## config.mk

```make
export PLATFORM = asap7
export DESIGN_NAME = multicycle_control_unit
export DESIGN_NICKNAME = d
export VERILOG_FILES = /design/src/rtl/mips_ctrl_pkg.sv /design/src/rtl/mem_wait_timer.sv /design/src/rtl/multicycle_control_unit.sv
export SDC_FILE = /design/constraint.sdc
export NUM_CORES = 1
export LEC_CHECK = 0
export ABC_CLOCK_PERIOD_IN_PS = 900
export BUFFER_PORTS_ARGS = -buffer_cell BUFx2_ASAP7_75t_R
export CORE_MARGIN = 0.5
export CORE_UTILIZATION = 37
export CORNER = BC
export DETAILED_ROUTE_END_ITERATION = 8
export GPL_ROUTABILITY_DRIVEN = 0
export PLACE_DENSITY_LB_ADDON = 0.15
export SYNTH_ARGS = -nofsm -noshare
export SYNTH_HDL_FRONTEND = slang
export SYNTH_SLANG_ARGS = --single-unit
```

## constraint.sdc

```tcl
# times in ps, capacitances in fF
create_clock -name clk -period 900 [get_ports clk]
set_clock_uncertainty 15 [all_clocks]
set_input_delay 180 -clock clk [delete_from_list [all_inputs] [get_ports clk]]
set_output_delay 180 -clock clk [all_outputs]
set_load 1 [all_outputs]
```

## src/rtl/mips_ctrl_pkg.sv

```systemverilog
// Shared encodings for the MIPS-32 control units: FSM states, opcodes and
// the multiplexer-select encodings driven onto the datapath.
package mips_ctrl_pkg;

  typedef enum logic [3:0] {
    S_FETCH     = 4'd0,
    S_DECODE    = 4'd1,
    S_MEM_ADDR  = 4'd2,
    S_MEM_READ  = 4'd3,
    S_MEM_WB    = 4'd4,
    S_MEM_WRITE = 4'd5,
    S_EXEC_R    = 4'd6,
    S_R_WB      = 4'd7,
    S_BRANCH    = 4'd8,
    S_JUMP      = 4'd9,
    S_JAL       = 4'd10,
    S_JR        = 4'd11,
    S_EXEC_IMM  = 4'd12,
    S_IMM_WB    = 4'd13,
    S_UNUSED    = 4'd14,
    S_ERROR     = 4'd15
  } state_e;

  localparam logic [5:0] OP_RTYPE = 6'b000000;
  localparam logic [5:0] OP_LW    = 6'b100011;
  localparam logic [5:0] OP_SW    = 6'b101011;
  localparam logic [5:0] OP_BEQ   = 6'b000100;
  localparam logic [5:0] OP_BNE   = 6'b000101;
  localparam logic [5:0] OP_J     = 6'b000010;
  localparam logic [5:0] OP_JAL   = 6'b000011;
  localparam logic [5:0] OP_JR    = 6'b001000;
  localparam logic [5:0] OP_ORI   = 6'b001101;
  localparam logic [5:0] OP_LUI   = 6'b001111;

  localparam logic [1:0] ALU_ADD   = 2'b00;
  localparam logic [1:0] ALU_SUB   = 2'b01;
  localparam logic [1:0] ALU_FUNCT = 2'b10;
  localparam logic [1:0] ALU_OR    = 2'b11;

  localparam logic [1:0] PC_ALU    = 2'b00;
  localparam logic [1:0] PC_ALUOUT = 2'b01;
  localparam logic [1:0] PC_JUMP   = 2'b10;
  localparam logic [1:0] PC_RS     = 2'b11;

  localparam logic [1:0] RD_RT = 2'b00;
  localparam logic [1:0] RD_RD = 2'b01;
  localparam logic [1:0] RD_RA = 2'b10;

  localparam logic [1:0] M2R_ALUOUT = 2'b00;
  localparam logic [1:0] M2R_MDR    = 2'b01;
  localparam logic [1:0] M2R_PC     = 2'b10;

  localparam logic [1:0] SRCB_RT     = 2'b00;
  localparam logic [1:0] SRCB_FOUR   = 2'b01;
  localparam logic [1:0] SRCB_IMM    = 2'b10;
  localparam logic [1:0] SRCB_IMM_SL = 2'b11;

  function automatic logic is_mem_state(input state_e s);
    return (s == S_FETCH) || (s == S_MEM_READ) || (s == S_MEM_WRITE);
  endfunction

endpackage

```

## src/rtl/mem_wait_timer.sv

```systemverilog
// Counts stalled cycles of a memory state and flags the cycle on which the
// wait budget runs out; WAIT_EN=0 makes memory look permanently ready.
module mem_wait_timer #(
  parameter bit          WAIT_EN     = 1'b1,
  parameter int unsigned MEM_TIMEOUT = 16
) (
  input  logic clk,
  input  logic reset,
  input  logic wait_active_i,
  input  logic mem_ready_i,
  output logic ready_o,
  output logic expired_o
);

  localparam int CW = $clog2(MEM_TIMEOUT);

  logic [CW-1:0] cnt_q, cnt_d;
  logic          stall;

  assign ready_o = WAIT_EN ? mem_ready_i : 1'b1;
  assign stall   = wait_active_i && !ready_o;

  // Any non-stalled cycle clears, so each memory state is entered with zero.
  assign cnt_d     = stall ? cnt_q + CW'(1) : '0;
  assign expired_o = stall && (cnt_q == CW'(MEM_TIMEOUT - 1));

  always_ff @(posedge clk or posedge reset) begin
    if (reset) cnt_q <= '0;
    else       cnt_q <= cnt_d;
  end

endmodule

```

## src/rtl/multicycle_control_unit.sv

```systemverilog
// Moore FSM sequencing the multi-cycle MIPS-32 datapath, with memory wait
// states, timeout and illegal-opcode traps, and a retired-instruction count.
module multicycle_control_unit
  import mips_ctrl_pkg::*;
#(
  parameter bit          WAIT_EN     = 1'b1,
  parameter int unsigned MEM_TIMEOUT = 16,
  parameter int unsigned CNT_W       = 32
) (
  input  logic             clk,
  input  logic             reset,
  input  logic [5:0]       opcode,
  input  logic             zero,
  input  logic             mem_ready,
  output logic             pc_wrt,
  output logic             pc_wrt_cond,
  output logic             bne,
  output logic             iord,
  output logic             mem_read,
  output logic             mem_wrt,
  output logic             ir_wrt,
  output logic [1:0]       reg_dest,
  output logic [1:0]       mem_to_reg,
  output logic             reg_wrt,
  output logic             alu_src_a,
  output logic [1:0]       alu_src_b,
  output logic [1:0]       alu_op,
  output logic [1:0]       pc_src,
  output logic             ori,
  output logic             lui,
  output logic [3:0]       state,
  output logic             illegal,
  output logic             timeout,
  output logic [CNT_W-1:0] instr_count
);

  state_e             state_q, state_d;
  logic               started_q;
  logic [5:0]         opcode_q, opcode_d;
  logic               illegal_q, illegal_d;
  logic               timeout_q, timeout_d;
  logic [CNT_W-1:0]   cnt_q, cnt_d;
  logic               ready, expired;
  logic               unused_zero;

  // Branch resolution on the zero flag happens in the datapath.
  assign unused_zero = zero;

  mem_wait_timer #(
    .WAIT_EN     (WAIT_EN),
    .MEM_TIMEOUT (MEM_TIMEOUT)
  ) u_wait (
    .clk           (clk),
    .reset         (reset),
    .wait_active_i (started_q && is_mem_state(state_q)),
    .mem_ready_i   (mem_ready),
    .ready_o       (ready),
    .expired_o     (expired)
  );

  always_comb begin
    state_d   = state_q;
    opcode_d  = opcode_q;
    illegal_d = illegal_q;
    timeout_d = timeout_q;
    if (started_q) begin
      case (state_q)
        S_FETCH, S_MEM_READ, S_MEM_WRITE: begin
          if (ready) begin
            case (state_q)
              S_FETCH:    state_d = S_DECODE;
              S_MEM_READ: state_d = S_MEM_WB;
              default:    state_d = S_FETCH;
            endcase
          end else if (expired) begin
            state_d   = S_ERROR;
            timeout_d = 1'b1;
          end
        end
        S_DECODE: begin
          opcode_d = opcode;
          case (opcode)
            OP_LW, OP_SW:   state_d = S_MEM_ADDR;
            OP_RTYPE:       state_d = S_EXEC_R;
            OP_BEQ, OP_BNE: state_d = S_BRANCH;
            OP_J:           state_d = S_JUMP;
            OP_JAL:         state_d = S_JAL;
            OP_JR:          state_d = S_JR;
            OP_ORI, OP_LUI: state_d = S_EXEC_IMM;
            default: begin
              state_d   = S_ERROR;
              illegal_d = 1'b1;
            end
          endcase
        end
        S_MEM_ADDR: state_d = (opcode_q == OP_SW) ? S_MEM_WRITE : S_MEM_READ;
        S_EXEC_R:   state_d = S_R_WB;
        S_EXEC_IMM: state_d = S_IMM_WB;
        S_MEM_WB, S_R_WB, S_BRANCH, S_JUMP, S_JAL, S_JR, S_IMM_WB:
          state_d = S_FETCH;
        default:    state_d = S_ERROR;
      endcase
    end
  end

  assign cnt_d = ((state_d == S_FETCH) && (state_q != S_FETCH)) ? cnt_q + CNT_W'(1) : cnt_q;

  always_comb begin
    pc_wrt      = 1'b0;
    pc_wrt_cond = 1'b0;
    bne         = 1'b0;
    iord        = 1'b0;
    mem_read    = 1'b0;
    mem_wrt     = 1'b0;
    ir_wrt      = 1'b0;
    reg_dest    = RD_RT;
    mem_to_reg  = M2R_ALUOUT;
    reg_wrt     = 1'b0;
    alu_src_a   = 1'b0;
    alu_src_b   = SRCB_RT;
    alu_op      = ALU_ADD;
    pc_src      = PC_ALU;
    ori         = 1'b0;
    lui         = 1'b0;
    if (started_q) begin
      case (state_q)
        S_FETCH: begin
          mem_read  = 1'b1;
          alu_src_b = SRCB_FOUR;
          ir_wrt    = ready;
          pc_wrt    = ready;
        end
        S_DECODE:    alu_src_b = SRCB_IMM_SL;
        S_MEM_ADDR: begin
          alu_src_a = 1'b1;
          alu_src_b = SRCB_IMM;
        end
        S_MEM_READ: begin
          mem_read = 1'b1;
          iord     = 1'b1;
        end
        S_MEM_WB: begin
          reg_wrt    = 1'b1;
          mem_to_reg = M2R_MDR;
        end
        S_MEM_WRITE: begin
          mem_wrt = 1'b1;
          iord    = 1'b1;
        end
        S_EXEC_R: begin
          alu_src_a = 1'b1;
          alu_op    = ALU_FUNCT;
        end
        S_R_WB: begin
          reg_wrt  = 1'b1;
          reg_dest = RD_RD;
        end
        S_BRANCH: begin
          alu_src_a   = 1'b1;
          alu_op      = ALU_SUB;
          pc_wrt_cond = 1'b1;
          pc_src      = PC_ALUOUT;
          bne         = (opcode_q == OP_BNE);
        end
        S_JUMP: begin
          pc_wrt = 1'b1;
          pc_src = PC_JUMP;
        end
        S_JAL: begin
          pc_wrt     = 1'b1;
          pc_src     = PC_JUMP;
          reg_wrt    = 1'b1;
          reg_dest   = RD_RA;
          mem_to_reg = M2R_PC;
        end
        S_JR: begin
          pc_wrt = 1'b1;
          pc_src = PC_RS;
        end
        S_EXEC_IMM: begin
          alu_src_a = 1'b1;
          alu_src_b = SRCB_IMM;
          alu_op    = (opcode_q == OP_ORI) ? ALU_OR : ALU_ADD;
          ori       = (opcode_q == OP_ORI);
          lui       = (opcode_q == OP_LUI);
        end
        S_IMM_WB: begin
          reg_wrt = 1'b1;
          ori     = (opcode_q == OP_ORI);
          lui     = (opcode_q == OP_LUI);
        end
        default: ;
      endcase
    end
  end

  // started_q holds the FSM in FETCH, outputs silent, for the first cycle.
  always_ff @(posedge clk or posedge reset) begin
    if (reset) begin
      state_q   <= S_FETCH;
      started_q <= 1'b0;
      opcode_q  <= '0;
      illegal_q <= 1'b0;
      timeout_q <= 1'b0;
      cnt_q     <= '0;
    end else begin
      state_q   <= state_d;
      started_q <= 1'b1;
      opcode_q  <= opcode_d;
      illegal_q <= illegal_d;
      timeout_q <= timeout_d;
      cnt_q     <= cnt_d;
    end
  end

  assign state       = state_q;
  assign illegal     = illegal_q;
  assign timeout     = timeout_q;
  assign instr_count = cnt_q;

endmodule

```

### Word-level counts from Yosys, hierarchy flattened

Cells that the tools add are included.

| word-level totals | value |
|---|---|
| register bits | 49 |
| input bits | 10 |
| RAM bits | 0 |
| output and inout port bits | 59 |
| word-level logic and storage cells | 107 |
| memory bits (read-only) | 0 |
| latch bits | 0 |
| memories | 0 |

| cells by class | value |
|---|---|
| divide/modulo/power cells | 0 |
| muxes and demuxes | 41 |
| add/sub/neg operators | 2 |
| eq/ne operators | 27 |
| bitwise gates (word level) | 2 |
| multipliers | 0 |
| reduce and logical (&&, ||, !) cells | 28 |
| shifts and indexed selects | 0 |
| $lt $le $gt $ge | 0 |

Operator list:

| cell | count |
|---|---|
| $add A32 B1 Y32 const B | 1 |
| $eq A6 B4 Y1 const B | 5 |
| $eq A4 B4 Y1 const B | 7 |
| $pmux W4 S7 | 1 |
| $pmux W4 S6 | 1 |
| $mux W1 | 21 |
| $eq A6 B3 Y1 const B | 3 |
| $eq A6 B6 Y1 const B | 3 |
| $pmux W2 S3 | 3 |
| $eq A4 B3 Y1 const B | 4 |
| $mux W4 | 4 |
| $reduce_or A2 Y1 | 8 |
| $eq A6 B2 Y1 const B | 2 |
| $mux W2 | 6 |
| $reduce_or A10 Y1 | 1 |
| $eq A4 B2 Y1 const B | 2 |
| $logic_not A4 Y1 | 2 |
| $pmux W2 S2 | 2 |
| $reduce_or A4 Y1 | 2 |
| $reduce_or A7 Y1 | 1 |
| $logic_not A6 Y1 | 1 |
| $pmux W3 S2 | 1 |
| $reduce_or A3 Y1 | 2 |
| $add A4 B1 Y4 const B | 1 |
| other kinds (11) | 16 |

### Longest topological paths before layout

Gate-level depths: netlist of run 1.

| logic depth | value |
|---|---|
| depth in word-level cells | 12 |
| gate-level depth with buffers | 12 |
| gate-level depth less buffers | 8 |

### Modules after synthesis

A second synthesis of run 1 with hierarchy kept.

| second synthesis, totals | value |
|---|---|
| cell total of the unflattened synthesis | 339 |
| area, all modules | 45.971 um2 |

By module, submodules not included:

| module | instances | area an instance (um2) | seq. area each (um2) | cells an instance |
|---|---|---|---|---|
| multicycle_control_unit | 1 | 43.084 | 17.059 | 319 |
| mem_wait_timer | 1 | 2.887 | 1.516 | 20 |

### Worst setup path before layout of run 1

Ideal clock, no wire load.

| path | value |
|---|---|
| kind | input port to flip-flop |
| start | in opcode[1] |
| end | reg cnt_q[9], in the netlist instr_count[9] |
| setup slack | 454.5 ps |
| required time | 870.3 ps |
| library setup time | 14.7 ps |
| cell stages on the path | 12 |
| path buffers | 4 |
| arrival | 415.9 ps |
| cells stage by stage | BUFx2 INVx1 AO21x1 AND3x1 OA31x2 OR4x1 BUFx2 OR4x1 BUFx2 BUFx2 OR4x1 XNOR2x2 |

| on the way | value |
|---|---|
| word-level cells in the longest chain between the ends | 7 |
| elaborated cells between the ends (all ways) | 18 |
| those cells by class | 9 x eq/ne; 3 x mux; 6 x reduce/logical |

RTL lines:

| item | RTL line | source |
|---|---|---|
| start: declaration | multicycle_control_unit.sv:12 | `input logic [5:0] opcode,` |
| $eq A6 B4 Y1 (tied with other cells) | multicycle_control_unit.sv:82 | `case (opcode)` |
| $reduce_or A2 Y1 | n/a |  |
| $pmux W4 S7 (*) | multicycle_control_unit.sv:82 |  |
| $pmux W4 S6 (*) | multicycle_control_unit.sv:67 | `case (state_q)` |
| $mux W4 (*) | multicycle_control_unit.sv:66 | `if (started_q) begin` |
| via state_d[2] | multicycle_control_unit.sv:37 | `state_e state_q, state_d;` |
| $logic_not A4 Y1 (*) | multicycle_control_unit.sv:106 | `assign cnt_d = ((state_d == S_FETCH) && (state_q != S_FETCH)) ? cnt_q + CNT_W'(1) : cnt_q;` |
| $logic_and A1 B1 Y1 (*) | multicycle_control_unit.sv:106 |  |
| end signal: assignment | multicycle_control_unit.sv:212 | `cnt_q <= cnt_d;` |
| end: declaration | multicycle_control_unit.sv:42 | `logic [CNT_W-1:0] cnt_q, cnt_d;` |

Mark *: on every way through the listed nets, which the timed path passes. The rest lies on a longest branch.
A chain may end at the register's enable or synchronous reset.

### Worst setup path after layout of run 1

| path | value |
|---|---|
| start | reg state_q[1], in the netlist state[1] |
| end | out alu_op[1] |

| on the way | value |
|---|---|
| word-level cells in the longest chain between the ends | 3 |
| elaborated cells between the ends (all ways) | 5 |
| those cells by class | 3 x eq/ne; 2 x mux |

RTL lines:

| item | RTL line | source |
|---|---|---|
| start: declaration | multicycle_control_unit.sv:37 |  |
| start signal: assignment | multicycle_control_unit.sv:207 | `state_q <= state_d;` |
| $eq A4 B4 Y1 or $eq A4 B3 Y1 (tied branches) | multicycle_control_unit.sv:126 | `case (state_q)` |
| $pmux W2 S3 (*) | multicycle_control_unit.sv:126 |  |
| $mux W2 (*) | multicycle_control_unit.sv:125 | `if (started_q) begin` |
| end: declaration | multicycle_control_unit.sv:27 | `output logic [1:0] alu_op,` |

Every way passes the cells marked *; elsewhere a longest branch is shown, timed or not.

==> results.md, run 1 <==
* Combinational power share at 0.503
* Layout cell share with drive strength beyond 1 at 0.3560
* Fillers at 650
* Run status: completed
* Utilization after layout at 0.4527
* Max-slew violation count at 0
* Hold Path Stages at 1
* Simple-Gate Fraction of Synth Area at 0.2681
* Synthesized area per cell at 0.1342 sq um
* Leak at 28.76 nW
* Slew of the pin with the lowest slew margin at around 160 ps
* Largest family of logic cells by synthesized area: simple AND/OR/NAND/NOR gates
* Hold_buf cts at 0
* Clock buffer depth at 2
* Core Area at between 100 and 150 sq um
* DR vias/cell at slightly above 6
* DRT Pass-1 Iters at 3
* Compound-Gate Fraction of Synth Area at 0.1308
* Sum Neg Setup Slack at 0 ps
* Die X at 12.06 um
* Clock-pin transition on the worst setup and hold timing paths at 21 ps
* PnR worst setup slack at 422.1 ps
* Max VDD drop at about 2.4 mV
* Adder-cell share of the synthesized area at 0.002900
* Clock share of power at 0.137
* Remaining DRCs at 0
* Share of flip-flops with an asynchronous set or reset at 1.000
* Die area at 145.4 sq um
* Worst Path Required at 705 ps
* IO Port Bufs at between 60 and 70
* Layout area overhead at 19.05%
* CTS sink count at 49
* Clock root buffer: BUFx4
* Synth warn at 1
* Synth cell count leaders: INVx1 (55), DFFASRHQNx1 (49), AND3x1 (26)
* CP peak stage delay at around 94 ps
* Critical-path top delay cell: DFFASRHQNx1
* XOR/XNOR share of the synthesized area at 0.09604
* Gr usage total at 0.07162
* CP arrival at 283 ps
* Final period util at 0.5310
* # setup viols final at 0
* Number of gates resized after CTS at 0
* Crit Path Category: flip-flop to output port
* GRT overflow at 0
* Crit path capture type: output port
* Setup Buffers After CTS at 0
* CP max FO at 20
* Worst min path class: flip-flop to flip-flop
* Cts bufs inserted at 5
* Row count at 40
* Biggest area consumer among synthesized cells: DFFASRHQNx1
* DR iter-0 viols at 54
* RSZ-0062 raised after global routing: false
* Min cycle time layout at 477.9 ps
* Vias in the first global route at 3079
* Worst Setup Start Kind: flip-flop
* Syn Inst Count at 337
* Internal power at approximately 0.18 mW
* Nets at 451
* M4 wire len at 53 um
* Sequential-to-total area share from yosys stat at 0.4106
* Commonest register cell after synthesis: DFFASRHQNx1
* First-pass GRT wire length at ~1400 um
* Most frequent cell after synthesis: INVx1
* Maxcap violations at 0
* CTS H-tree lvls at 2
* WL M3 at about 410 um
* Largest net degree at the start of global routing at 50
* Hold Slack at 23.02 ps
* Crit-path cells: INVx2, OR5x1, INVx1, AND4x1, AO21x1, AND2x2, BUFx2
* I/O pin cnt at 69
* #FFs+latches synth at 49
* Synth top area share at 0.4106
* Fin. Hold Viols at 0
* Sequential share of power at 0.360
* CTS tree: built
* Initial Util at 0.3803
* Via count at 3240
* Netlist cell types at 35
* Switching power at 0.1307 mW
* R2R cell count at 8
* Fmax at 2092 MHz
* Post-synthesis cell area at between 40 and 50 sq um
* M2 WL at 354 um
* Final ANT Viol Nets at 0
* DP Worst Slack at between 400 and 500 ps
* PwrDens at 5695 mW/mm^2
* Dpl hpwl at 623.8 um
* Relative slew slack at 0.5121
* Clock Latency Late Sink at 44 ps
* Average wire per standard cell at 1.622 um
* Switching share of power at 0.4260
* Die height at roughly 12 um
* Area contributors post-synth: DFFASRHQNx1 (41%), XNOR2x2 (8.5%), INVx1 (5.3%)
* # diodes at 0
* Drt total wl at 845 um
==> registers in the layout, indices dropped and copies added (netlist names) <==
| signal | flops |
|---|---|
| started_q | 1 |
| u_wait.cnt_q | 4 |
| opcode_q | 6 |
| instr_count | 32 |
| illegal | 1 |
| state | 4 |
| timeout | 1 |
==> path summary, 6_finish.rpt <==
| path | slack [ps] | from | to |
|---|---|---|---|
| hold / removal | 23 | timeout | timeout |
| min in group asynchronous | 150 | reset | opcode_q[4] |
| setup / recovery | 422 | state[1] | alu_op[1] |
| setup reg to reg | 487 | state[1] | instr_count[10] |
| hold reg to reg | 23 | timeout | timeout |
| max in group asynchronous | 691 | reset | instr_count[30] |
==> area by class of cell <==
cell class	instances	area, sq um	share of cell area
Clock buffer	5	0.5103	0.009475
Inverter	58	2.581	0.04792
Tap cell	80	2.333	0.04331
Tie cell	50	2.187	0.04061
Clock inverter	2	0.1750	0.003249
Sequential cell	49	18.57	0.3449
Multi-Input combinational cell	209	22.53	0.4182
Timing Repair Buffer	68	4.972	0.09231
==> logic make-up (layout without fill, tap and decap cells) <==
family	Yosys count	after routing
AOI/OAI and AO/OA	52	52
xor gates and xnor gates	27	27
adders and majority gates	1	1
buffers and inverters	78	133
DFF	49	49
other	1	50
and+or+nand+nor	129	129
==> power by group through the flow <==
stage,Clock [mW],Sequential (mW),Combinational [mW]
6_report,0.0421,0.110,0.154
5_1_grt,0.0455,0.112,0.164
4_1_cts,0.0435,0.110,0.155
3_5_place_dp,0,0.112,0.155
3_3_place_gp,0,0.113,0.154
2_1_floorplan,0,0.0951,0.152
==> layer usage <==
metal | track usage | part of all wire | vias to the layer above
M7 | 0 | 0 | -
M6 | 0 | 0 | 0
M5 | 0.02077 | 0.026 | 0
M4 | 0.01877 | 0.063 | 30
M3 | 0.1406 | 0.49 | 144
M2 | 0.1708 | 0.42 | 1781
M1 | - | - | 1285
==> per-stage QoR <==
step                      power [mW]  area (sq um)  cells
after floorplan               0.2470         47.39    386
after global placement        0.2669         53.17    514
after detailed placement      0.2673         53.17    514
after CTS                     0.3090         53.86    521
after global routing          0.3214         53.86    521
final                         0.3067         53.86    521
==> critical path: cells and delay by family, from the launching register on <==
| kind | cells | cell delay, ps |
|---|---|---|
| buffers and inverters | 3 | 52 |
| flip-flops | 1 | 94 |
| AND/OR/NAND/NOR | 3 | 75 |
| AO/OA/AOI/OAI | 1 | 13 |
==> cell usage in the layout (no fill, tap or decap), types with 13 or more instances in the layout <==
master	Yosys	routed
AND3x1	26	26
BUFx2	16	67
DFFASRHQNx1	49	49
INVx1	55	55
OA21x2	16	16
OR2x2	13	13
OR3x1	19	19
OR4x1	18	18
TIEHIx1	1	50
XNOR2x2	24	24
(Power assumes the default switching activity.)
==> run 2: changes to the inputs <==
Settings changed: ABC_CLOCK_PERIOD_IN_PS 900 to 395.
Clock period 900 ps to 395 ps, I/O delays scaled along.
==> run 2 against run 1 <==
  * Count of clock-buffer cells in the layout is 1 higher
  * Critical path depth is 1 higher
  * Final area grew 1.5%
  * Worst hold slack improved by 0.99 ps
  * Final cell count rose by 1.5%
  * Sequential power increased by 110%
  * Die area unchanged
  * Non-clock buffer count is 8 higher
  * First-iteration DRC count fell by 5.6%
  * Largest cell class unchanged
  * Worst setup slack worse by 380 ps
==> results.md, run 2 (same netlist as run 1, synthesis figures left out) <==
* Maxcap violations at 0 (unchanged)
* Max-slew violation count at 0 (unchanged)
* # diodes at 0 (unchanged)
* Core Area at 119.0 sq um (unchanged)
* GRT overflow at 0 (unchanged)
* Relative slew slack at 0.5395 (was 0.5121)
* DR iter-0 viols at 51 (was 54)
* Worst Path Required at 410 ps (was 705 ps)
* Crit path capture type: flip-flop (was output port)
* Hold_sp: timeout (unchanged)
* Worst Setup Start Kind: flip-flop (unchanged)
* Worst r2r dst: instr_count[10] (unchanged)
* M2 WL at 352 um (was 354 um)
* Layout cell share with drive strength beyond 1 at 0.3675 (was 0.3560)
* Run status: completed (unchanged)
* R2R cell count at 8 (unchanged)
* Area of the multi-input gates at 22.53 sq um (unchanged)
* CTS tree: built (unchanged)
* Row count at 40 (unchanged)
* Die X at 12.06 um (unchanged)
* Leak at 29.66 nW (was 28.76 nW)
* Number of gates resized after CTS at 0 (unchanged)
* Remaining DRCs at 0 (unchanged)
* CP max FO at 27 (was 20)
* Layout area overhead at 20.88% (was 19.05%)
* Final period util at 0.8899
* Clock buffer depth at 2 (unchanged)
* I/O pin cnt at 69 (unchanged)
* Fmax at 2845 MHz
* Die area at 145.4 sq um (unchanged)
* Clock Latency Late Sink at 44 ps (about the same)
* # setup viols final at 0 (unchanged)
* M4 wire len at 62 um (was 53 um)
* Sum Neg Setup Slack at 0 ps (unchanged)
* Initial Util at 0.3803 (unchanged)
* Reg2Reg Setup Slack at 43 ps (was 487 ps)
* Hold_buf cts at 0 (unchanged)
* Hold Path Stages at 1 (unchanged)
* Gr usage total at 0.07316 (was 0.07162)
* IO Port Bufs at 67 (unchanged)
* Commonest non-fill, non-tap cell in the layout: BUFx2 (unchanged)
* Crit Path Category: flip-flop to flip-flop (was flip-flop to output port)
* CTS sink count at 49 (unchanged)
* CP arrival at 367 ps (was 283 ps)
* DRT Pass-1 Iters at 3 (unchanged)
* Die height at 12.06 um (unchanged)
* Reg area at 18.57 sq um (unchanged)
* Hold Slack at 24.02 ps (was 23.02 ps)
* Dpl hpwl at 641.7 um (was 623.8 um)
* WL M3 at 426 um (was 414 um)
* Fillers at 671 (was 650)
* Max VDD drop at 5.280 mV (was 2.449 mV)
* Worst min path class: flip-flop to flip-flop (unchanged)
* Post-route insts no fill at 529 (was 521)
* Via count at 3332 (was 3240)
* Average wire per standard cell at 1.629 um (was 1.622 um)
* Placed Cells at 522 (was 514)
* Clock root buffer: BUFx4 (unchanged)
* Worst reg2reg path startpoint: state[1] (unchanged)
* Vias in the first global route at 3174 (was 3079)
* Slew of the pin with the lowest slew margin at 147.3 ps (was 156.1 ps)
* Largest net degree at the start of global routing at 50 (unchanged)
* Clock-pin transition on the worst setup and hold timing paths at 21 ps (about the same)
* First-pass GRT wire length at 1426 um (was 1406 um)
* Nets at 459 (was 451)
* Hold path endpoint: timeout (unchanged)
* RSZ-0062 raised after global routing: false (unchanged)
* Cts bufs inserted at 5 (unchanged)
* Most frequent cells in the layout: BUFx2 (67), INVx1 (55), TIEHIx1 (50) (unchanged)
* PwrDens at 13250 mW/mm^2 (was 5695 mW/mm^2)
* CTS H-tree lvls at 2 (unchanged)
* DR vias/cell at 6.299 (was 6.219)
* Final ANT Viol Nets at 0 (unchanged)
* Fin. Hold Viols at 0 (unchanged)
* Drt total wl at 862 um (was 845 um)
* Setup Buffers After CTS at 0 (unchanged)
* Min cycle time layout at 351.5 ps
* Max reg flops at 32 (unchanged)
[run 2: changes by cell type in the layout (fill, tap and decap cells not counted)]
| cell | change |
|---|---|
| BUFx12 | +1 |
| BUFx3 | +8 |
| INVx5 | -1 |
[run 2: through the flow]
stage	total power, mW	utilization	setup slack, ps	area, sq um
finish	0.7247	0.4597	43.49	54.69
CTS	0.7296	0.4597	47.10	54.69
global placement	0.6206	0.4528	41.11	53.87
global route	0.7547	0.4597	38.85	54.69
floorplan	0.5627	-	50.46	47.39
detailed placement	0.6224	0.4528	39.27	53.87
[run 2: final cells by class]
| type | count | area share |
|---|---|---|
| Multi-Input combinational cell | 209 | 0.4119 |
| Tie cell | 50 | 0.03999 |
| Clock inverter | 1 | 0.001333 |
| Inverter | 58 | 0.04719 |
| Sequential cell | 49 | 0.3396 |
| Clock buffer | 6 | 0.01360 |
| Tap cell | 80 | 0.04266 |
| Timing Repair Buffer | 76 | 0.1037 |
[run 2: where the power goes]
part	switching (mW)	internal, mW	leakage, nW
logic	0.201	0.187	23.5
registers	0.0395	0.189	5.47
clock network	0.0597	0.0490	0.658
[run 2: worst max path at each step]
stage / startpoint / to / slack [ps]
finish: state[1] / instr_count[10] / 43
floorplan: opcode[1] / instr_count[9] / 50
global route: state[1] / instr_count[28] / 39
CTS: state[1] / instr_count[28] / 47
global placement: opcode[3] / instr_count[28] / 41
detailed placement: opcode[3] / instr_count[28] / 39
[run 2: layer usage]
| layer | global-route usage | vias up | part of all wire |
|---|---|---|---|
| M1 | - | 1301 | - |
| M2 | 0.1712 | 1846 | 0.41 |
| M3 | 0.1451 | 156 | 0.49 |
| M4 | 0.02312 | 29 | 0.072 |
| M5 | 0.01852 | 0 | 0.024 |
| M6 | 0 | 0 | 0 |
| M7 | 0 | - | 0 |
[run 2: worst max-delay path: stages (launching register included)]
cell and delay, ps:
DFFASRHQNx1 64, BUFx3 32, AND4x1 28, OA211x2 35, OR4x1 34, OR4x1 28
BUFx3 26, OR5x1 39, XNOR2x2 21
==> run 3: changes to the inputs <==
Settings changed: PLACE_DENSITY_LB_ADDON 0.15 to 0.08, SLEW_MARGIN from default to 20.
==> run 3 against run 2 <==
  * Global-route usage increased by 0.17 points
  * Final area about the same
  * Combinational power about the same
  * Highest routed layer unchanged
==> results.md, run 3 (same netlist as run 1, synthesis figures left out) <==
* CP arrival at 379 ps (was 367 ps)
* Max VDD drop at 4.842 mV (was 5.280 mV)
* Gr usage total at 0.07487 (was 0.07316)
* PwrDens at 13270 mW/mm^2 (was 13250 mW/mm^2)
* # setup viols final at 0 (unchanged)
* Max-slew violation count at 0 (unchanged)
* Commonest non-fill, non-tap cell in the layout: BUFx2 (unchanged)
* Dpl hpwl at 653 um (was 641.7 um)
* Layout area overhead at 20.95% (was 20.88%)
* Worst min path class: flip-flop to flip-flop (unchanged)
* Clock root buffer: BUFx4 (unchanged)
* Via count at 3368 (was 3332)
* Row count at 40 (unchanged)
* GRT overflow at 0 (unchanged)
* Run status: completed (unchanged)
* Largest net degree at the start of global routing at 29 (was 50)
* Fmax at 2758 MHz (was 2845 MHz)
* Average wire per standard cell at 1.662 um (was 1.629 um)
* Die X at 12.06 um (unchanged)
* Cts bufs inserted at 5 (unchanged)
* Clock buffer depth at 2 (unchanged)
* Number of gates resized after CTS at 0 (unchanged)
* Clock-pin transition on the worst setup and hold timing paths at 22 ps (was 21 ps)
* CTS tree: built (unchanged)
* Die height at 12.06 um (unchanged)
* I/O pin cnt at 69 (unchanged)
* CP max FO at 9 (was 27)
* CTS sink count at 49 (unchanged)
* CTS H-tree lvls at 2 (unchanged)
* # diodes at 0 (unchanged)
* Leak at 29.62 nW (was 29.66 nW)
* Core Area at 119.0 sq um (unchanged)
* Clock Latency Late Sink at 44 ps (about the same)
* Setup Buffers After CTS at 0 (unchanged)
* Layout cell share with drive strength beyond 1 at 0.3689 (was 0.3675)
* RSZ-0062 raised after global routing: false (unchanged)
* Utilization after layout at 0.4599 (was 0.4597)
* Most frequent cells in the layout: BUFx2 (67), INVx1 (55), TIEHIx1 (50) (unchanged)
* Crit path capture type: flip-flop (unchanged)
* Slew of the pin with the lowest slew margin at 136.3 ps (was 147.3 ps)
* DR vias/cell at 6.355 (was 6.299)
* Sum Neg Setup Slack at 0 ps (unchanged)
* DR iter-0 viols at 63 (was 51)
* Worst Setup Start Kind: flip-flop (unchanged)
* Die area at 145.4 sq um (unchanged)
* Remaining DRCs at 0 (unchanged)
* Fin. Hold Viols at 0 (unchanged)
* DRT Pass-1 Iters at 5 (was 3)
* Crit Path Category: flip-flop to flip-flop (unchanged)
* Vias in the first global route at 3188 (was 3174)
* Worst Path Required at 412 ps (was 410 ps)
* Nets at 459 (unchanged)
* Maxcap violations at 0 (unchanged)
* Final period util at 0.9180 (was 0.8899)
* Max reg flops at 32 (unchanged)
* IO Port Bufs at 67 (unchanged)
* Hold_buf cts at 0 (unchanged)
* Relative slew slack at 0.5742 (was 0.5395)
* Initial Util at 0.3803 (unchanged)
* Drt total wl at 881 um (was 862 um)
* Min cycle time layout at 362.6 ps (was 351.5 ps)
* Final ANT Viol Nets at 0 (unchanged)
* First-pass GRT wire length at 1455 um (was 1426 um)
==> run 3: per-stage QoR <==
step	instances	cell area, sq um	power [mW]	setup slack (ps)	hold slack (ps)
6_report	530	54.72	0.7259	32.40	22.74
5_1_grt	530	54.72	0.7582	21.32	24.97
4_1_cts	530	54.72	0.7325	32.33	23.27
3_5_place_dp	522	53.87	0.6238	35.00	22.58
3_3_place_gp	522	53.87	0.6224	34.93	22.54
2_1_floorplan	386	47.39	0.5627	50.46	21.03
==> run 3: final cells by class <==
class,count,area (sq um)
Tie cell,50,2.187
Clock buffer,6,0.6853
Timing Repair Buffer,76,5.672
Tap cell,80,2.333
Clock inverter,2,0.1604
Sequential cell,49,18.57
Multi-Input combinational cell,209,22.53
Inverter,58,2.581
Fill cell,669,64.25
==> run 3: power breakdown <==
group / switching, mW / internal [mW]
combinational: 0.196 / 0.189
clock: 0.0637 / 0.0449
sequential: 0.0438 / 0.189
total: 0.303 / 0.423
==> run 3: worst paths after layout <==
path	slack, ps	end	start	cells after the start
worst max-delay path	32	instr_count[31]	instr_count[1]	8
worst max register to register	32	instr_count[31]	instr_count[1]	8
worst min-delay path	23	timeout	timeout	1
worst min register to register	23	timeout	timeout	1
min in group asynchronous	49	instr_count[20]	reset	2
max in group asynchronous	236	instr_count[1]	reset	3
==> run 3: critical path, stage by stage (launching register included) <==
cell and delay, ps:
DFFASRHQNx1 56, OR4x1 41, OR4x1 36, OR4x1 46, OR5x1 44, OR4x1 31, OR4x2 40, OR3x1 28
XNOR2x1 10
==> run 3: layer usage <==
layer / global-route usage / wire length [um]
M7: 0 / 0
M6: 0 / 0
M5: 0.02217 / 25
M4: 0.01985 / 58
M3: 0.1476 / 430
M2: 0.1769 / 367
